===== src/rtl/sc_mul_accum_if.sv =====
// Handshake bundle for sc_mul_accum: command (start/len), product
// stream (in_*), result stream (out_*) and busy status.
interface sc_mul_accum_if #(
    parameter int IN_WIDTH  = 32,
    parameter int ACC_WIDTH = 40,
    parameter int CNT_WIDTH = 8
);
    logic                 start;
    logic [CNT_WIDTH-1:0] len;
    logic                 in_valid;
    logic                 in_ready;
    logic [IN_WIDTH-1:0]  in_data;
    logic                 out_valid;
    logic                 out_ready;
    logic [ACC_WIDTH-1:0] out_data;
    logic                 out_sat;
    logic                 busy;

    modport master (
        output start, len, in_valid, in_data, out_ready,
        input  in_ready, out_valid, out_data, out_sat, busy
    );

    modport slave (
        input  start, len, in_valid, in_data, out_ready,
        output in_ready, out_valid, out_data, out_sat, busy
    );
endinterface


===== src/rtl/sc_mul_accum.sv =====
// Accumulates len unsigned products into one saturating sum and holds it.
// Ports: clk, rst_n (async active-low), bus (sc_mul_accum_if.slave).
module sc_mul_accum #(
    parameter int IN_WIDTH  = 32,
    parameter int ACC_WIDTH = 40,
    parameter int CNT_WIDTH = 8
) (
    input logic            clk,
    input logic            rst_n,
    sc_mul_accum_if.slave  bus
);
    typedef enum logic [1:0] {
        IDLE  = 2'd0,
        ACCUM = 2'd1,
        HOLD  = 2'd2
    } state_t;

    state_t               state;
    logic [ACC_WIDTH-1:0] acc;
    logic [CNT_WIDTH-1:0] remaining;
    logic                 sat;
    logic [ACC_WIDTH-1:0] res_data;
    logic                 res_sat;

    logic [ACC_WIDTH:0]   sum;
    logic                 nxt_sat;
    logic [ACC_WIDTH-1:0] nxt_acc;
    logic                 fire;

    always_comb begin
        sum = {1'b0, acc}
            + {{(ACC_WIDTH + 1 - IN_WIDTH){1'b0}}, bus.in_data};
        nxt_sat = sat | sum[ACC_WIDTH];
        // once saturated, the sum is pinned at all ones
        nxt_acc = nxt_sat ? {ACC_WIDTH{1'b1}} : sum[ACC_WIDTH-1:0];
    end

    assign fire = (state == ACCUM) && bus.in_valid;

    always_ff @(posedge clk or negedge rst_n) begin
        if (!rst_n) begin
            state     <= IDLE;
            acc       <= '0;
            remaining <= '0;
            sat       <= 1'b0;
            res_data  <= '0;
            res_sat   <= 1'b0;
        end else begin
            unique case (state)
                IDLE: begin
                    if (bus.start) begin
                        acc <= '0;
                        sat <= 1'b0;
                        remaining <= bus.len;
                        if (bus.len == '0) begin
                            // empty dot product publishes zero
                            res_data <= '0;
                            res_sat  <= 1'b0;
                            state    <= HOLD;
                        end else begin
                            state <= ACCUM;
                        end
                    end
                end
                ACCUM: begin
                    if (fire) begin
                        acc       <= nxt_acc;
                        sat       <= nxt_sat;
                        remaining <= remaining - 1'b1;
                        if (remaining == CNT_WIDTH'(1)) begin
                            res_data <= nxt_acc;
                            res_sat  <= nxt_sat;
                            state    <= HOLD;
                        end
                    end
                end
                HOLD: begin
                    if (bus.out_ready) begin
                        state <= IDLE;
                    end
                end
                default: state <= IDLE;
            endcase
        end
    end

    assign bus.in_ready  = (state == ACCUM);
    assign bus.out_valid = (state == HOLD);
    assign bus.busy      = (state != IDLE);
    assign bus.out_data  = res_data;
    assign bus.out_sat   = res_sat;
endmodule


===== src/flat_wrapper.sv =====
// flat-port wrapper written by rule: the top's interface ports become plain ports
module sc_mul_accum_flat 
#(
    parameter int IN_WIDTH  = 32,
    parameter int ACC_WIDTH = 40,
    parameter int CNT_WIDTH = 8
)
  (clk, rst_n, bus_start, bus_len, bus_in_valid, bus_in_data, bus_out_ready, bus_in_ready, bus_out_valid, bus_out_data, bus_out_sat, bus_busy);
  sc_mul_accum_if #(.IN_WIDTH(IN_WIDTH), .ACC_WIDTH(ACC_WIDTH), .CNT_WIDTH(CNT_WIDTH)) bus_i ();
  input logic clk;
  input logic rst_n;
  input wire logic [$bits(bus_i.start)-1:0] bus_start;
  input wire logic [$bits(bus_i.len)-1:0] bus_len;
  input wire logic [$bits(bus_i.in_valid)-1:0] bus_in_valid;
  input wire logic [$bits(bus_i.in_data)-1:0] bus_in_data;
  input wire logic [$bits(bus_i.out_ready)-1:0] bus_out_ready;
  output wire logic [$bits(bus_i.in_ready)-1:0] bus_in_ready;
  output wire logic [$bits(bus_i.out_valid)-1:0] bus_out_valid;
  output wire logic [$bits(bus_i.out_data)-1:0] bus_out_data;
  output wire logic [$bits(bus_i.out_sat)-1:0] bus_out_sat;
  output wire logic [$bits(bus_i.busy)-1:0] bus_busy;
  assign bus_i.start = bus_start;
  assign bus_i.len = bus_len;
  assign bus_i.in_valid = bus_in_valid;
  assign bus_i.in_data = bus_in_data;
  assign bus_i.out_ready = bus_out_ready;
  assign bus_in_ready = bus_i.in_ready;
  assign bus_out_valid = bus_i.out_valid;
  assign bus_out_data = bus_i.out_data;
  assign bus_out_sat = bus_i.out_sat;
  assign bus_busy = bus_i.busy;
  sc_mul_accum #(.IN_WIDTH(IN_WIDTH), .ACC_WIDTH(ACC_WIDTH), .CNT_WIDTH(CNT_WIDTH)) u_core (.clk(clk), .rst_n(rst_n), .bus(bus_i));
endmodule

===== config.mk =====
export PLATFORM = asap7
export DESIGN_NAME = sc_mul_accum_flat
export DESIGN_NICKNAME = d
export VERILOG_FILES = /design/src/rtl/sc_mul_accum_if.sv /design/src/rtl/sc_mul_accum.sv /design/src/flat_wrapper.sv
export SDC_FILE = /design/constraint.sdc
export NUM_CORES = 1
export LEC_CHECK = 0
export BUFFER_PORTS_ARGS = -buffer_cell BUFx2_ASAP7_75t_R
export CAP_MARGIN = 20
export CORE_ASPECT_RATIO = 1.5
export CORE_UTILIZATION = 42
export CORNER = WC
export CTS_CLUSTER_SIZE = 40
export DETAILED_ROUTE_END_ITERATION = 12
export GPL_TIMING_DRIVEN = 0
export PLACE_DENSITY = 0.69
export SLEW_MARGIN = 20
export SYNTH_ARGS = -nofsm -noshare
export SYNTH_HDL_FRONTEND = slang
export SYNTH_SLANG_ARGS = --single-unit

===== constraint.sdc =====
# times in ps, capacitances in fF
create_clock -name clk -period 780 [get_ports clk]
set_input_delay 117 -clock clk [delete_from_list [all_inputs] [get_ports clk]]
set_output_delay 117 -clock clk [all_outputs]
set_load 3 [all_outputs]

==> reports/metrics.yaml, run 1 <==
outcome:
  status: "complete, no violations"
place:
  dp_hpwl_microns: 2306
  numPortBuffers: 88
  dpl.cell_count: 1192
  gp_congestion: 0.5810
floorplan:
  rows: 73
  die_h_microns: 21.99
  die_area_sq_um: 337.0
  ios: 89
  start_util: 0.4273
  core_area_sq_um: 261.8
  dieWidth_microns: 15.33
worst_hold_path:
  min_path_type: "in2async"
worst_setup_path:
  critical_path.slowest_cell: "DFFASRHQNx1"
  reg2reg_from: "u_core.acc[0]"
  cp_top_family: "compound AO/OA/AOI/OAI gates"
  critPathLaunchType: "register"
  worstPathRequired_ps: 858
  critical_path_peak_fanout: 10
  crit_path_cell_trace: "NOR2x1 > FAx1 > INVx1 > AO221x2 > AND4x1 > OA211x2 > OA31x2 > OR3x1 > BUFx2 > OAI21x1 > NAND2x1 > OA21x2"
  cp_num_buf_inv: 2
  crit_path_end_kind: "register"
  slowest_delay_ps: 127
  cp.arrival_ps: 807
  path_class: "reg2reg"
  startpoint: "u_core.acc[0]"
pwr:
  powerDensity_nw_per_um2: 7144
  p_clk_frac: 0.075
  peakVddDrop_mv: 1.803
  comb_power_share: 0.705
  pwr-share-seq: 0.220
  intPower_w: 0.0005147
  power.switching_w: 0.0004105
  switching_share: 0.4431
  leakage_nw: 1300
routing:
  postRouteAntennaNets: 0
  drc: 0
  wl_m3_microns: 1643
  m2Wirelength_microns: 918
  first_iter_violations: 183
  dr.pass1.iters: 4
  drt_wl_total_microns: 2886
  wl_per_cell_microns: 2.389
  vias_per_cell: 7.412
  dr_total_vias: 8954
  dr_wl_m4_microns: 219
yosys:
  synthArstFlopShare: 1.000
  syn_avg_cell_area_sq_um: 0.1295
  netlist_area_sq_um: 111.9
  yosys.cell_types.count: 43
  ys.flop_type: "DFFASRHQNx1"
  yosysWarnings: 1
  post-synth-top-area-cell: "DFFASRHQNx1"
  ys_top_cells_by_area: "DFFASRHQNx1, XNOR2x2, AO21x1, AND2x2, OA21x2"
  synth_seq_cells: 92
  syn_inst: 864
  ys_seq_area_frac: 0.3117
  synth.top_cell.area_share: 0.3117
clock_tree:
  postCtsHoldBufs: 0
  postCtsSetupRepairBufs: 0
  cts_buffers: 9
  cts_max_level: 3
  clockBufferDepth: 2
  cts_tree: "done"
  cts_sinks: 92
  cts_resized: 0
  cts-root-buf: "BUFx4"
  insertion_delay_ps: 104
  path_clk_slew_ps: 48
layout:
  final_nets: 1103
  mostFrequentLayoutCells: "BUFx2, INVx1, DFFASRHQNx1, TIEHIx1, AO21x1"
  final_common_cell: "BUFx2"
  drive_above_1_share: 0.4105
  area_growth_pct: 15.91
  final_cells: 1208
  diodes: 0
grt:
  track_usage: 0.1045
  grt_pass1_wl_microns: 4376
  grt_max_degree: 31
  gr-total-overflow: 0
  grt_pass1_vias: 8385
job:
  maxCapViolCount: 0
timing:
  period_needed_ps: 729.1
  final_hold_viol_count: 0
  setup_tns_ps: 0
  fmax_ghz: 1.372
  drv_slew: 0
  rsz0062_at_grt: "no"
  worst_pin_slew_ps: 170.4
  fin_crit_sh: 0.9347
  relSlewSlack: 0.4674
  clock_skew_ps: 9.145
  setup_viol: 0
  worst_hold_slack_ps: 9.173
per-layer routing:
metal / global-route usage / part of all wire / vias up
M2: 0.2007 / 0.32 / 5039
M5: 0.03211 / 0.036 / 0
M4: 0.01894 / 0.076 / 90
M7: 0 / 0 / -
M1: - / - / 3349
M6: 0 / 0 / 0
M3: 0.2487 / 0.57 / 476
power groups by stage:
| stage | Sequential [W] | Combinational (W) | Clock [W] |
|---|---|---|---|
| 3_5_place_dp | 0.000207 | 0.000648 | 0 |
| 5_1_grt | 0.000207 | 0.000680 | 0.0000735 |
| 2_1_floorplan | 0.000201 | 0.000544 | 0 |
| 6_report | 0.000204 | 0.000653 | 0.0000698 |
| 4_1_cts | 0.000204 | 0.000651 | 0.0000707 |
| 3_3_place_gp | 0.000207 | 0.000644 | 0 |
synthesized netlist by cell type, types with 8 or more instances:
cell type     n
BUFx2        40
OR4x1        17
DFFASRHQNx1  92
XNOR2x2      50
OA211x2      29
NAND2x1      47
OAI21x1      10
OR2x2        22
OA21x2       60
OA31x2       10
AO21x1       85
AND4x1       27
AO221x1      12
OAI22x1       8
AOI22x1       9
AND2x2       84
AO22x1       11
XOR2x2        9
AOI21x1      22
OR3x1        22
NOR2x1       13
INVx1        96
AND3x1       36
final timing paths:
path,end,slack (ps),cells past startpoint
worst max-delay path,u_core.bus.out_data[10],51,12
worst min-delay path,u_core.acc[20],9,1
worst max register to register,u_core.bus.out_data[10],51,12
worst min register to register,u_core.sat,83,1
max in group asynchronous,u_core.state[0],598,4
min in group clk,u_core.remaining[5],38,3
state kept, by name (all words and copies together) (netlist names):
register and flops:
u_core.state 2, u_core.remaining 8, u_core.sat 1, u_core.acc 40, u_core.bus.out_sat 1, u_core.bus.out_data 40
stage by stage:
step | cell area, sq um | utilization | total power, W | setup WS, ps
3_3_place_gp | 126.5 | 0.4833 | 0.0008509 | 26.86
6_report | 129.7 | 0.4953 | 0.0009266 | 50.93
2_1_floorplan | 115.9 | - | 0.0007454 | 123.4
5_1_grt | 129.7 | 0.4953 | 0.0009604 | 29.03
4_1_cts | 129.7 | 0.4953 | 0.0009258 | 55.31
3_5_place_dp | 127.5 | 0.4869 | 0.0008553 | 19.08
cell families after synthesis:
family | after synthesis | share of synthesized area
simple gates | 285 | 0.2346
other cells | 1 | 0.0003909
compound gates | 280 | 0.2919
flops | 92 | 0.3117
fa+ha+maj | 7 | 0.008861
xor+xnor | 59 | 0.08457
buf+inv | 140 | 0.06802
layout make-up:
type,count,area (sq um)
fill,1491,132.1
multi-input combinational,631,69.36
sequential,92,34.88
timing repair buffer,91,7.363
inverter,97,4.257
tap,146,4.257
tie,92,4.024
buffer,43,3.353
clock buffer,11,1.298
clock inverter,5,0.9040
worst register-to-register path: stages (launching register included):
cell and delay [ps]:
DFFASRHQNx1 127, NOR2x1 38, FAx1 42, INVx1 29, AO221x2 53, AND4x1 63, OA211x2 52, OA31x2 45
OR3x1 66, BUFx2 84, OAI21x1 37, NAND2x1 32, OA21x2 36
Note: power is estimated with default switching activity, not from simulation.
==> inputs of run 2 (changes only) <==
--- a/config.mk
+++ b/config.mk
@@ -5,15 +5,15 @@
 export SDC_FILE = /design/constraint.sdc
 export NUM_CORES = 1
 export LEC_CHECK = 0
-export BUFFER_PORTS_ARGS = -buffer_cell BUFx2_ASAP7_75t_R
 export CAP_MARGIN = 20
 export CORE_ASPECT_RATIO = 1.5
-export CORE_UTILIZATION = 42
+export CORE_UTILIZATION = 60
 export CORNER = WC
 export CTS_CLUSTER_SIZE = 40
 export DETAILED_ROUTE_END_ITERATION = 12
+export DONT_BUFFER_PORTS = 1
 export GPL_TIMING_DRIVEN = 0
-export PLACE_DENSITY = 0.69
+export PLACE_DENSITY = 0.85
 export SLEW_MARGIN = 20
 export SYNTH_ARGS = -nofsm -noshare
 export SYNTH_HDL_FRONTEND = slang
==> run 2 against run 1 <==
Net effect: routed wire length is 7.7% lower; clock power is 1% lower; cell count is 9.4% lower; count of clock-buffer cells in the layout down 2; design area is 5.7% lower; clock skew grew 2.1 ps; first-iteration DRC count is 20% higher; critical path depth stayed put; global-route usage is 2.6 points higher; via count fell by 3.0%; register-to-register slack improved by 3 ps; hold slack worse by 0.38 ps; critical endpoint unchanged; largest cell class unchanged; highest routed layer unchanged.
==> reports/metrics.yaml, run 2 (synthesized netlist as in run 1, its figures left out) <==
floorplan:
  rows: 61
  core_area_sq_um: 182.3
  die_h_microns: 18.72
  ios: 89
  start_util: 0.6137
  die_area_sq_um: 246.2
  dieWidth_microns: 13.15
routing:
  drc: 0
  drt_wl_total_microns: 2665
  wl_per_cell_microns: 2.434
  vias_per_cell: 7.932
  first_iter_violations: 220
  dr.pass1.iters: 5
  dr_total_vias: 8685
  postRouteAntennaNets: 0
timing:
  fin_crit_sh: 0.9309
  worst_pin_slew_ps: 202.5
  final_hold_viol_count: 0
  relSlewSlack: 0.3672
  drv_slew: 0
  setup_viol: 0
  setup_tns_ps: 0
  clock_skew_ps: 11.20
  period_needed_ps: 726.1
  fmax_ghz: 1.377
  rsz0062_at_grt: "no"
worst_hold_path:
  min_delay_path_depth: 2
  min_to: "u_core.remaining[1]"
  holdCritStartpoint: "bus_len[1]"
  min_path_type: "in2reg"
worst_setup_path:
  timing.rr.end: "u_core.bus.out_data[10]"
  slowest_delay_ps: 126
  critical_path_peak_fanout: 10
  cp.arrival_ps: 805
  worstPathRequired_ps: 859
  ff2ff_path_depth: 12
  cp_top_family: "compound AO/OA/AOI/OAI gates"
  reg2reg_from: "u_core.acc[0]"
  critPathLaunchType: "register"
  rrSetupSlack_ps: 54
  crit_path_end_kind: "register"
  cp_num_buf_inv: 2
  path_class: "reg2reg"
  critical_path.slowest_cell: "DFFASRHQNx1"
  crit_path_cell_trace: "NOR2x1 > FAx1 > INVx1 > AO221x2 > AND4x1 > OA211x2 > OA31x2 > OR3x1 > BUFx2 > OAI21x1 > NAND2x1 > OA21x2"
pwr:
  leakage_nw: 1183
  peakVddDrop_mv: 5.059
  powerDensity_nw_per_um2: 7338
place:
  numPortBuffers: 0
  gp_congestion: 0.6065
  dp_hpwl_microns: 2094
  dpl.cell_count: 1077
layout:
  fillers: 1008
  diodes: 0
  drive_above_1_share: 0.3566
  final_cells: 1095
  area_growth_pct: 9.252
  final_nets: 1014
  final_common_cell: "INVx1"
  mostFrequentLayoutCells: "INVx1, DFFASRHQNx1, TIEHIx1, AO21x1, AND2x2"
clock_tree:
  cts_buffers: 9
  cts_max_level: 3
  clockBufferDepth: 2
  cts_tree: "done"
  insertion_delay_ps: 105
  cts-root-buf: "BUFx4"
  path_clk_slew_ps: 50
  cts_sinks: 92
grt:
  grt_pass1_wl_microns: 4076
  busiest_layer: "M3"
  use_m3: 0.3056
  grt_pass1_vias: 7964
  grtUsagem2: 0.2414
  gr-total-overflow: 0
  grt_max_degree: 93
  grtUsagem4: 0.03108
  track_usage: 0.1305
outcome:
  status: "complete, no violations"
job:
  maxCapViolCount: 0
run 2: changes by cell type in the layout (fill, tap and decap cells not counted), sizes merged:
cell and change:
BUF -91, CKINVDC +2
run 2: repair_timing:
action | 4_1_cts | 5_1_grt
hold buffers | 1 | 1
setup buffers | 0 | 0
hold endpoints to repair | 92 | 1
setup endpoints to repair | 0 | 0
run 2: through the flow:
| step | setup slack, ps | utilization | cell area [sq um] | hold slack (ps) | total power [W] |
|---|---|---|---|---|---|
| 2_1_floorplan | 123.4 | - | 115.9 | 79.50 | 0.0007454 |
| 3_3_place_gp | 62.76 | 0.6550 | 119.4 | 82.28 | 0.0008152 |
| 3_5_place_dp | 54.31 | 0.6550 | 119.4 | 83.65 | 0.0008207 |
| 4_1_cts | 56.88 | 0.6701 | 122.2 | 4.177 | 0.0008920 |
| 5_1_grt | 34.68 | 0.6705 | 122.2 | 2.384 | 0.0009255 |
| 6_report | 53.91 | 0.6705 | 122.2 | 8.795 | 0.0008970 |
run 2: how the worst max path moves through the flow:
stage	from	end	slack (ps)	cells after the start
finish	u_core.acc[0]	u_core.bus.out_data[10]	54	12
global route	u_core.acc[0]	u_core.bus.out_data[10]	35	12
CTS	u_core.acc[0]	u_core.bus.out_data[10]	57	12
detailed placement	bus_in_data[0]	u_core.bus.out_data[10]	54	13
global placement	bus_in_data[0]	u_core.bus.out_data[10]	63	13
floorplan	bus_in_data[0]	u_core.bus.out_data[29]	123	13
run 2: final cells by class:
class | count | area [sq um] | share of cell area
Multi-Input combinational cell | 631 | 69.36 | 0.5674
Sequential cell | 92 | 34.88 | 0.2853
Inverter | 97 | 4.257 | 0.03483
Tie cell | 92 | 4.024 | 0.03292
Tap cell | 122 | 3.558 | 0.02910
Buffer | 43 | 3.353 | 0.02743
Clock inverter | 7 | 1.648 | 0.01348
Clock buffer | 9 | 0.9185 | 0.007514
Timing Repair Buffer | 2 | 0.2479 | 0.002028
run 2: routing by layer:
| layer | vias to the layer above | wire length (microns) |
|---|---|---|
| M2 | 4785 | 742 |
| M6 | 0 | 0 |
| M7 | - | 0 |
| M1 | 3171 | - |
| M4 | 102 | 304 |
| M3 | 627 | 1458 |
| M5 | 0 | 160 |
run 2: report_power, final:
group          total (W)  switching, W  leakage, nW  internal (W)
clock network  0.0000689     0.0000462         30.8     0.0000227
logic           0.000623      0.000324          943      0.000298
registers       0.000205     0.0000349          209      0.000170
